`src/rtl/seq_muladd_pkg.sv`:
```
// Shared definitions for the shift-add reconstructor: state encodings and default width.
package seq_muladd_pkg;
  localparam int DEF_BITS = 4;

  typedef enum logic [1:0] {
    ST_IDLE = 2'd0,
    ST_RUN  = 2'd1,
    ST_DONE = 2'd2
  } state_t;
endpackage

```
`src/rtl/seq_muladd_step.sv`:
```
// One shift-add iteration: acc + (bit_en ? divider << shift : 0), purely combinational.
module muladd_step #(
  parameter int BITS = 4,
  parameter int SW   = 2
) (
  input  logic [2*BITS-1:0] acc,
  input  logic [BITS-1:0]   divider,
  input  logic              bit_en,
  input  logic [SW-1:0]     shift,
  output logic [2*BITS-1:0] sum
);
  logic [2*BITS-1:0] addend;

  assign addend = bit_en ? ({{BITS{1'b0}}, divider} << shift) : '0;
  assign sum    = acc + addend;
endmodule

```
`src/rtl/seq_muladd.sv`:
```
// Sequential quotient*divider + modulo, one quotient bit per clock, start/busy/done handshake.
module seq_muladd
  import seq_muladd_pkg::*;
#(
  parameter int BITS = DEF_BITS
) (
  input  logic              clk,
  input  logic              rst,
  input  logic              start,
  input  logic [BITS-1:0]   quotient,
  input  logic [BITS-1:0]   divider,
  input  logic [BITS-1:0]   modulo,
  output logic              busy,
  output logic              done,
  output logic [2*BITS-1:0] product,
  output logic              err
);
  localparam int CW = (BITS > 1) ? $clog2(BITS) : 1;
  localparam logic [CW-1:0] LAST = CW'(BITS - 1);

  state_t            state;
  logic [BITS-1:0]   q_lat;
  logic [BITS-1:0]   d_lat;
  logic [2*BITS-1:0] acc;
  logic [2*BITS-1:0] acc_nxt;
  logic [CW-1:0]     idx;
  logic              err_r;

  muladd_step #(.BITS(BITS), .SW(CW)) u_step (
    .acc     (acc),
    .divider (d_lat),
    .bit_en  (q_lat[idx]),
    .shift   (idx),
    .sum     (acc_nxt)
  );

  always_ff @(posedge clk or posedge rst) begin
    if (rst) begin
      state   <= ST_IDLE;
      q_lat   <= '0;
      d_lat   <= '0;
      acc     <= '0;
      idx     <= '0;
      err_r   <= 1'b0;
      busy    <= 1'b0;
      done    <= 1'b0;
      product <= '0;
      err     <= 1'b0;
    end else begin
      done <= 1'b0;
      unique case (state)
        // DONE accepts a new start exactly like IDLE so back-to-back ops lose no cycle.
        ST_IDLE, ST_DONE: begin
          if (start) begin
            q_lat <= quotient;
            d_lat <= divider;
            acc   <= {{BITS{1'b0}}, modulo};
            idx   <= '0;
            err_r <= (divider == '0) || (modulo >= divider);
            busy  <= 1'b1;
            state <= ST_RUN;
          end else begin
            state <= ST_IDLE;
          end
        end
        ST_RUN: begin
          acc <= acc_nxt;
          idx <= idx + CW'(1);
          if (idx == LAST) begin
            state   <= ST_DONE;
            busy    <= 1'b0;
            done    <= 1'b1;
            product <= acc_nxt;
            err     <= err_r;
          end
        end
        default: state <= ST_IDLE;
      endcase
    end
  end
endmodule

```
`config.mk`:
```
export PLATFORM = asap7
export DESIGN_NAME = seq_muladd
export DESIGN_NICKNAME = d
export VERILOG_FILES = /design/src/rtl/seq_muladd_pkg.sv /design/src/rtl/seq_muladd_step.sv /design/src/rtl/seq_muladd.sv
export SDC_FILE = /design/constraint.sdc
export NUM_CORES = 1
export LEC_CHECK = 0
export ABC_CLOCK_PERIOD_IN_PS = 270
export BUFFER_PORTS_ARGS = -buffer_cell BUFx2_ASAP7_75t_R
export CORE_MARGIN = 1
export CORE_UTILIZATION = 35
export CORNER = BC
export CTS_CLUSTER_DIAMETER = 20
export CTS_CLUSTER_SIZE = 24
export DETAILED_ROUTE_END_ITERATION = 16
export GPL_TIMING_DRIVEN = 0
export PLACE_DENSITY = 0.64
export SLEW_MARGIN = 20
export SYNTH_ARGS = -nofsm -noshare
export SYNTH_HDL_FRONTEND = slang
export SYNTH_SLANG_ARGS = --single-unit
export TNS_END_PERCENT = 1
```
`constraint.sdc`:
```
# times in ps, capacitances in fF
create_clock -name clk -period 270 [get_ports clk]
set_input_delay 13.5 -clock clk [delete_from_list [all_inputs] [get_ports clk]]
set_output_delay 13.5 -clock clk [all_outputs]
set_load 2 [all_outputs]
```
==> results of run 1 <==
## cell usage after synthesis (all sizes together) (8+ instances only)
library cell and count:
AND2 16, AND3 9, AO21 23, AO32 8, BUF 11, DFFASRHQN 32
INV 30, NAND2 18, OA21 19, OR2 12, XNOR2 10
## worst min-delay path: cells and delay by family
| family | cells | cell delay [ps] |
|---|---|---|
| buffers and inverters | 2 | 25 |
| AOI/OAI and AO/OA | 1 | 18 |
## state kept, by name, summed over array words and instances, names as in the netlist
name	cells
err	1
err_r	1
q_lat	4
busy	1
state	2
idx	2
product	8
done	1
d_lat	4
acc	8
## area by class of cell
class / count / area (um2) / share of cell area, %
Tap cell: 72 / 2.10 / 4.85
Sequential cell: 32 / 12.1 / 28.0
Multi-Input combinational cell: 176 / 19.9 / 46.1
Clock buffer: 6 / 0.598 / 1.38
Clock inverter: 2 / 0.160 / 0.371
Inverter: 30 / 1.39 / 3.20
Buffer: 11 / 1.14 / 2.63
Tie cell: 32 / 1.40 / 3.24
Timing Repair Buffer: 57 / 4.42 / 10.2
## how the worst min path moves through the flow
stage           startpoint              endpoint
6_report         modulo[1]    acc[1]$_DFFE_PP0P_
3_3_place_gp   quotient[0]  q_lat[0]$_DFFE_PP0P_
2_1_floorplan   divider[0]  d_lat[0]$_DFFE_PP0P_
4_1_cts          modulo[2]    acc[2]$_DFFE_PP0P_
5_1_grt          modulo[1]    acc[1]$_DFFE_PP0P_
3_5_place_dp   quotient[3]  q_lat[3]$_DFFE_PP0P_
## logic make-up (layout without fill, tap and decap cells)
group | Yosys count | in the layout | synth area share, %
flip-flops | 32 | 32 | 35.1
buffers and inverters | 41 | 106 | 7.30
AND/OR/NAND/NOR | 81 | 81 | 22.2
other | 1 | 32 | 0.127
AO/OA/AOI/OAI | 76 | 76 | 27.0
XOR/XNOR | 12 | 12 | 5.65
adder cells (fa/ha/maj) | 7 | 7 | 2.66
## placed cells by master (no fill, tap or decap), types with 2 or more instances in the layout
cell type / count
BUFx2_ASAP7_75t_R: 56
AND4x2_ASAP7_75t_R: 2
AO211x2_ASAP7_75t_R: 7
MAJx2_ASAP7_75t_R: 7
OA21x2_ASAP7_75t_R: 19
XOR2x2_ASAP7_75t_R: 2
AND2x2_ASAP7_75t_R: 14
OA33x2_ASAP7_75t_R: 2
XNOR2x2_ASAP7_75t_R: 8
OR2x2_ASAP7_75t_R: 10
OR5x1_ASAP7_75t_R: 2
TIEHIx1_ASAP7_75t_R: 32
OAI21x1_ASAP7_75t_R: 5
NAND3x1_ASAP7_75t_R: 3
AO21x2_ASAP7_75t_R: 2
NAND2x1_ASAP7_75t_R: 18
AND3x1_ASAP7_75t_R: 9
BUFx6f_ASAP7_75t_R: 4
AO21x1_ASAP7_75t_R: 21
OA211x2_ASAP7_75t_R: 2
AO221x1_ASAP7_75t_R: 2
NOR2x1_ASAP7_75t_R: 6
DFFASRHQNx1_ASAP7_75t_R: 32
AND2x4_ASAP7_75t_R: 2
AO32x1_ASAP7_75t_R: 7
OR2x4_ASAP7_75t_R: 2
BUFx3_ASAP7_75t_R: 11
OA31x2_ASAP7_75t_R: 2
INVx1_ASAP7_75t_R: 28
OR3x1_ASAP7_75t_R: 5
OR4x1_ASAP7_75t_R: 5
XNOR2x1_ASAP7_75t_R: 2
## power by group
part           leakage (nW)  total (mW)  internal [mW]  switching (mW)
combinational          19.5        1.25          0.685           0.561
clock                 0.560       0.123         0.0544          0.0686
sequential             3.75       0.394          0.304          0.0899
## timing repair
action / in CTS / in global routing
setup buffers: 2 / 10
setup endpoints to repair: 2 / 3
pin swaps: 1 / 9
endpoints found under the hold margin: 10 / 1
cloned: 0 / 1
hold buffers: 18 / 1
gates resized for setup: 1 / 1
## per-stage QoR
stage / cells / area (um2) / setup slack [ps] / power (mW)
floorplan: 281 / 35.9 / 13.1 / 1.43
global placement: 378 / 39.8 / 1.64 / 1.55
detailed placement: 378 / 39.8 / 1.28 / 1.56
CTS: 406 / 42.2 / 1.82 / 1.70
global route: 418 / 43.3 / -0.199 / 1.83
finish: 418 / 43.3 / 4.83 / 1.76
## routing by layer
layer  part of all wire [%]  up-vias  GRT usage, %
M7                        0        -             0
M6                        0        0             0
M5                      2.2        0          1.67
M4                      8.7       15          1.93
M3                       48      128          11.8
M2                       41     1472          14.8
M1                        -     1029             -
==> results by stage, run 1 <==
Timing:
- Between clock sinks in the finished design, the worst skew comes to around 3.3 ps.
- On the final layout, the worst hold slack is ~3.9 ps.
- The final-report setup violation count is 0.
- The achievable frequency is ~3800 MHz.
- The clock period minus final worst setup slack is ~270 ps.
- At the pin with the least slew margin, the transition time is between 200 and 250 ps.
- Headroom to the max-slew limit came out at between 30 and 40%.
- The final critical path takes up 98.2% of the cycle.
- The number of max-slew violations in the final report is 0.
- The total count of hold-check failures in the final report was 0.
- Setup repair after global routing could not meet its margin everywhere.
- The setup TNS is 0 ps.

GRT:
- The total routing resource utilization after global routing is approximately 6%.
- The number of global-route vias before repair is approximately 2.4k.
- The wire length of the first global-routing pass is between 1 and 1.5 mm.
- Entering global routing, the biggest net connects 33 pins.
- Global routing finished with a remaining overflow of 0.

Pwr:
- The static leakage is between 20 and 25 nW.
- VDD sags by at most ~10000 uV.
- The total power per unit cell area is between 40000 and 50000 mW/mm2.

Synth:
- The area share of the leading cell type in the synthesized netlist is about a third.
- The number of standard cells after synthesis is 250.
- The number of distinct library cell variants in the gate-level netlist after synthesis is 45.
- In the synthesized netlist the dominant register cell turns out to be DFFASRHQNx1_ASAP7_75t_R.
- The total of warnings raised by yosys is 1.
- After synthesis the netlist holds a flip-flop and latch count of 32.
- The async set-reset flop share out of synthesis is 100%.
- The leading area contributor after synthesis is DFFASRHQNx1_ASAP7_75t_R.
- The average size of a mapped cell is ~0.14 um2.
- The post-synth design cell area is around 35 um2.
- In the post-synthesis netlist, the biggest area contributors are DFFASRHQNx1_ASAP7_75t_R, OA21x2_ASAP7_75t_R, AO21x1_ASAP7_75t_R.
- Sequential cells were found to cover about a third of the synthesized design area.

Die:
- The die outline area is around 140 um2.
- Once the floorplan was initialized, standard cells occupied between 30 and 40% of the core.
- The total I/O pin count is 26.
- The die extent in y is around 12 um.
- The region available for standard cell placement spans 96.1 um2.
- In this run the core area contains 36 standard-cell rows.
- The die extent in x is 11.9 um.

Critical path:
- The number of stages on the worst setup path is 10.
- STA classifies the critical path endpoint as a flip-flop.
- At the worst endpoint, the arrival time is between 200 and 300 ps.
- The number of buffers and inverters on the critical path is 2.
- The longest individual stage delay on the worst path is 60 ps.
- In this run the worst setup path terminates at acc[6]$_DFFE_PP0P_.
- Tracing the worst setup path back leads to its startpoint at idx[1]$_DFFE_PP0P_.
- Setup slack on the worst reg-to-reg path comes out at about 4.8 ps.
- The critical path is of the flip-flop to flip-flop type.
- The end of the worst register-to-register path is acc[6]$_DFFE_PP0P_.
- The launching element type of the critical path is a flip-flop.
- The most numerous cell type found on the critical path is BUFx6f_ASAP7_75t_R.
- The depth of the worst register-to-register path is 10.
- The worst register-to-register path begins at idx[1]$_DFFE_PP0P_.
- On the critical path the largest part of the delay comes from compound AO/OA/AOI/OAI gates.
- For this design, the slowest cell found on the critical path is DFFASRHQNx1_ASAP7_75t_R.
- The maximum net fanout on the critical path is 7.
- Walking the worst path, the cells encountered are BUFx6f -> AND2x2 -> AO211x2 -> AO22x2 -> BUFx6f -> AO22x1 -> OA31x2 -> OA21x2 -> XNOR2x1 -> AO32x1.
- The critical path data required time is roughly 300 ps.

Layout:
- The proportion of layout cells with a drive suffix above 1 is a little under half.
- Fill cells in the final layout number roughly 510.
- The final layout net count is 360.
- Compared with the post-synthesis result, the final layout area differs by 25.1%.
- Measured on the finished design, the core utilization comes to a little under half.
- The antenna diode instance count is 0.

Clock network:
- In this run, CTS created clock tree buffers numbering 5.
- TritonCTS built the clock tree.
- The count of clock tree sinks is 32.
- The clock latency at the later pin of the worst-skew pair is roughly 39 ps.
- The cell at the root of the clock tree is BUFx2_ASAP7_75t_R.
- The maximum clock path buffer count is 2.
- The clock tree synthesis step divided the H-tree into 2 levels.
- Clock-pin slew was measured on the worst setup and hold paths at ~26 ps.

Route:
- The post-detailed-routing wire length is around 680 um.
- Using the TritonRoute via totals, the vias-per-cell ratio works out to about 6.3.
- The detailed-routed wire length on M3 is approximately 330 um.
- After detailed routing, the wire length on M2 is roughly 280 um.
- For this run, the detailed router's first-pass iteration total came to 4.
- The detailed router finished its first iteration with a little over 70 violations.
- In this run the remaining antenna-violating nets after routing total 0.
- The wire length on M4 is between 50 and 60 um.
- For this block, the via count after detailed routing is between 2k and 3k.
- After detailed routing, the average wire length per cell comes to around 1.6 um.
- For this run, design rule violations remaining after detail routing come to 0.

Min path:
- The worst hold path was traced through 3 stages.
- The classification of the worst-slack hold path is primary input to flip-flop.

Place:
- The number of port buffers is 25.
- Summed over all nets, the half-perimeter wirelength after detailed placement is around 510 um.
- The placer's final routability congestion estimate is approximately 0.52.

Job:
- Max-cap violations in this run came to 0.

Outcome:
- The flow ran to the end, and the final reports show no timing, DRC or antenna violations.
Note: power is estimated with default switching activity, not from simulation.
==> run 2, diff against run 1 <==
ABC_CLOCK_PERIOD_IN_PS = 306   (was 270)
SLEW_MARGIN = 40   (was 20)
clock period = 306 ps   (was 270 ps; I/O delays follow)
==> run 2 against run 1 <==
Effect of this change: sequential share of layout area up 1.0 points; die area unchanged; count of clock-buffer cells in the layout did not move; clock power is 12% lower.
==> results by stage, run 2 (same netlist as run 1, synthesis figures left out) <==
Timing:
- The final critical-path setup slack was 31.8 ps (+26.9 ps).
- The tightest slew margin relative to the limit is 66.0% (+30 points).
- Setup repair after global routing left no endpoint under its margin.
- The transition time of the tightest slew-check pin is 109 ps (-94.8 ps).
- The final-report setup violation count is 0 (unchanged).
- The clock period minus final worst setup slack came to 274 ps (+9.08 ps).
- The achievable frequency is 3650 MHz (-3.3%).
- The part of the cycle the worst path needs was 89.6% (-8.6 points).
- The total count of hold-check failures in the final report is 0 (unchanged).
- The number of max-slew violations in the final report is 0 (unchanged).
- The setup TNS is 0 ps (unchanged).
- The maximum clock skew at final layout came to 3.23 ps (-0.0170 ps).

Die:
- The die outline area is 143 um2 (unchanged).
- The die extent in x is 11.9 um (unchanged).
- The die extent in y is 11.9 um (unchanged).
- The starting density of the core is 36.0% (unchanged).
- The number of core rows is 36 (unchanged).
- The total I/O pin count came to 26 (unchanged).
- The area inside the core boundary is 96.1 um2 (unchanged).

Clock network:
- The maximum clock path buffer count was 2 (unchanged).
- The count of H-tree levels built during CTS came to 2 (unchanged).
- The number of buffers inserted during clock tree synthesis is 5 (unchanged).
- The count of clock tree sinks is 32 (unchanged).
- The post-CTS setup buffer count is 0 (-2).
- The clock-pin slew of the registers on the worst-case setup and hold paths is 25 ps (about the same).
- The CTS tree is built.
- The cell at the root of the clock tree is BUFx2_ASAP7_75t_R.
- The clock latency at the later pin of the worst-skew pair came to 39 ps (about the same).

Place:
- The number of cells after detailed placement is 378 (unchanged).
- The area after detailed placement came to 39.9 um2 (about the same).
- The minimum setup slack after placement came to 37.3 ps (+36.0 ps).
- The placer's final routability congestion estimate came to 0.523 (unchanged).
- The sum of net half-perimeters after detailed placement is 513 um (unchanged).
- The number of port buffers is 25 (unchanged).

Route:
- The via total after detailed routing is 2587 (-2.2%).
- The post-detailed-routing wire length came to 676 um (-0.73%).
- The count of unresolved DRC violations after routing is 0 (unchanged).
- The number of DRC markers after the initial detailed-route iteration is 101 (+42%).
- The M2 routed wirelength after detailed routing was 271 um (-2.2%).
- The per-cell routed wire length came to 1.69 um (+3.5%).
- The iteration count of the initial detailed-routing pass is 3 (-1).
- The detailed-routed wire length on M3 came to 327 um (-0.61%).
- The wire length on M4 came to 62 um (+5.1%).
- The final antenna-violating net count was 0 (unchanged).
- The via density per instance is 6.45 (+2.0%).

Critical path:
- The data arrival time at the worst-slack endpoint is 301 ps (+10 ps).
- The slowest stage of the critical path is the DFFASRHQNx1_ASAP7_75t_R cell.
- The sum of buffers and inverters on the critical path is 1 (-1).
- The launching element type of the critical path is a flip-flop.
- Walking the worst path, the cells encountered are BUFx6f -> AND2x2 -> AO211x2 -> AND2x2 -> OA33x2 -> AO32x2 -> OR4x1 -> OAI21x1 -> AO21x2.
- Among cell families on the critical path, the largest total delay comes from compound AO/OA/AOI/OAI gates.
- The maximum net fanout on the critical path is 10 (+3).
- The longest individual stage delay on the worst path was 58 ps (-2 ps).
- The critical path data required time is 333 ps (+36 ps).
- By startpoint and endpoint, the worst setup path is classified as flip-flop to flip-flop.
- The cell type with the highest occurrence count on the critical path is AND2x2_ASAP7_75t_R.
- STA classifies the critical path endpoint as a flip-flop.

GRT:
- The number of global-route vias before repair is 2398 (-0.042%).
- The total routing resource utilization after global routing is 6.15% (-0.010 points).
- The wire length of the first global-routing pass came to 1.12 mm (about the same).
- The largest net degree at the start of global routing is 33 (unchanged).
- The total congestion overflow came to 0 (unchanged).

Layout:
- The largest registers in the layout are acc (8), product (8).
- The final layout net count came to 343 (-4.7%).
- The core utilization of the finished layout was 43.4% (-1.6 points).
- The filler-free cell count of the finished design was 401 (-4.1%).
- The count of fill cells added during filler insertion was 505 (-0.39%).
- The most common cell after layout, fill and taps aside is BUFx2_ASAP7_75t_R.
- The proportion of layout cells with a drive suffix above 1 is 44.7% (-2.4 points).
- The synthesis-to-finish area growth is 20.7%.
- The antenna diode instance count came to 0 (unchanged).
- The final design instance area without fill is 41.7 um2 (-3.6%).
- The library cells used most frequently in the layout, excluding fill and tap cells, are BUFx2_ASAP7_75t_R, DFFASRHQNx1_ASAP7_75t_R, TIEHIx1_ASAP7_75t_R, INVx1_ASAP7_75t_R, AO21x1_ASAP7_75t_R.

Pwr:
- The worst vdd rail ir drop came to 8470 uV (-16%).
- The total power per unit cell area was 35600 mW/mm2 (-13%).
- The static leakage came to 22.2 nW (-6.6%).

Outcome:
- The run finished with clean final reports.

Min path:
- The classification of the worst-slack hold path is primary input to flip-flop.

Job:
- The total of max-cap violations came to 0 (unchanged).
## run 2: final cells by class
type                            instances  area, um2  area share (%)
Timing Repair Buffer                   40       2.92            6.99
Clock buffer                            6      0.598            1.43
Clock inverter                          2      0.160           0.384
Tie cell                               32       1.40            3.36
Tap cell                               72       2.10            5.03
Inverter                               30       1.40            3.36
Multi-Input combinational cell        176       19.9            47.6
Sequential cell                        32       12.1            29.1
Buffer                                 11       1.14            2.73
## run 2: worst register-to-register path: cells and delay by family (launching register included)
kind	cells	stage delay, ps
AO/OA/AOI/OAI	5	107
buffers and inverters	1	23
flip-flops	1	58
AND/OR/NAND/NOR	3	75
## run 2: metal layers
metal	vias to the layer above	part of all wire (%)	track usage, %
M3	126	48	11.8
M1	995	-	-
M6	0	0	0
M5	0	2.2	1.67
M7	-	0	0
M2	1451	40	14.7
M4	15	9.2	1.98
## run 2: per-stage QoR
stage / hold WS (ps) / power [mW]
after floorplan: 20.2 / 1.26
after global placement: 31.7 / 1.37
after detailed placement: 31.8 / 1.38
after CTS: 1.08 / 1.49
after global routing: 0.410 / 1.54
final: 1.70 / 1.48
## run 2: worst paths after layout
path | cells after the start | slack [ps] | to | from
setup / recovery | 9 | 32 | acc[7]$_DFFE_PP0P_ | idx[1]$_DFFE_PP0P_
hold / removal | 3 | 2 | d_lat[0]$_DFFE_PP0P_ | divider[0]
setup reg to reg | 9 | 32 | acc[7]$_DFFE_PP0P_ | idx[1]$_DFFE_PP0P_
hold reg to reg | 1 | 43 | product[7]$_DFFE_PP0P_ | product[7]$_DFFE_PP0P_
max in group asynchronous | 3 | 274 | product[7]$_DFFE_PP0P_ | rst
min in group asynchronous | 3 | 5 | d_lat[0]$_DFFE_PP0P_ | rst
## run 2: power breakdown
| part | switching [mW] | leakage [nW] | internal, mW |
|---|---|---|---|
| Sequential | 0.0785 | 3.75 | 0.268 |
| Combinational | 0.479 | 17.9 | 0.550 |
| Clock | 0.0605 | 0.560 | 0.0480 |
| Total | 0.618 | 22.2 | 0.865 |
## run 2: repair_timing
| item | 4_1_cts | 5_1_grt |
|---|---|---|
| setup endpoints to repair | 0 | 0 |
| resized for setup | 0 | 0 |
| hold endpoints to repair | 28 | 0 |
| hold buffers | 15 | 0 |
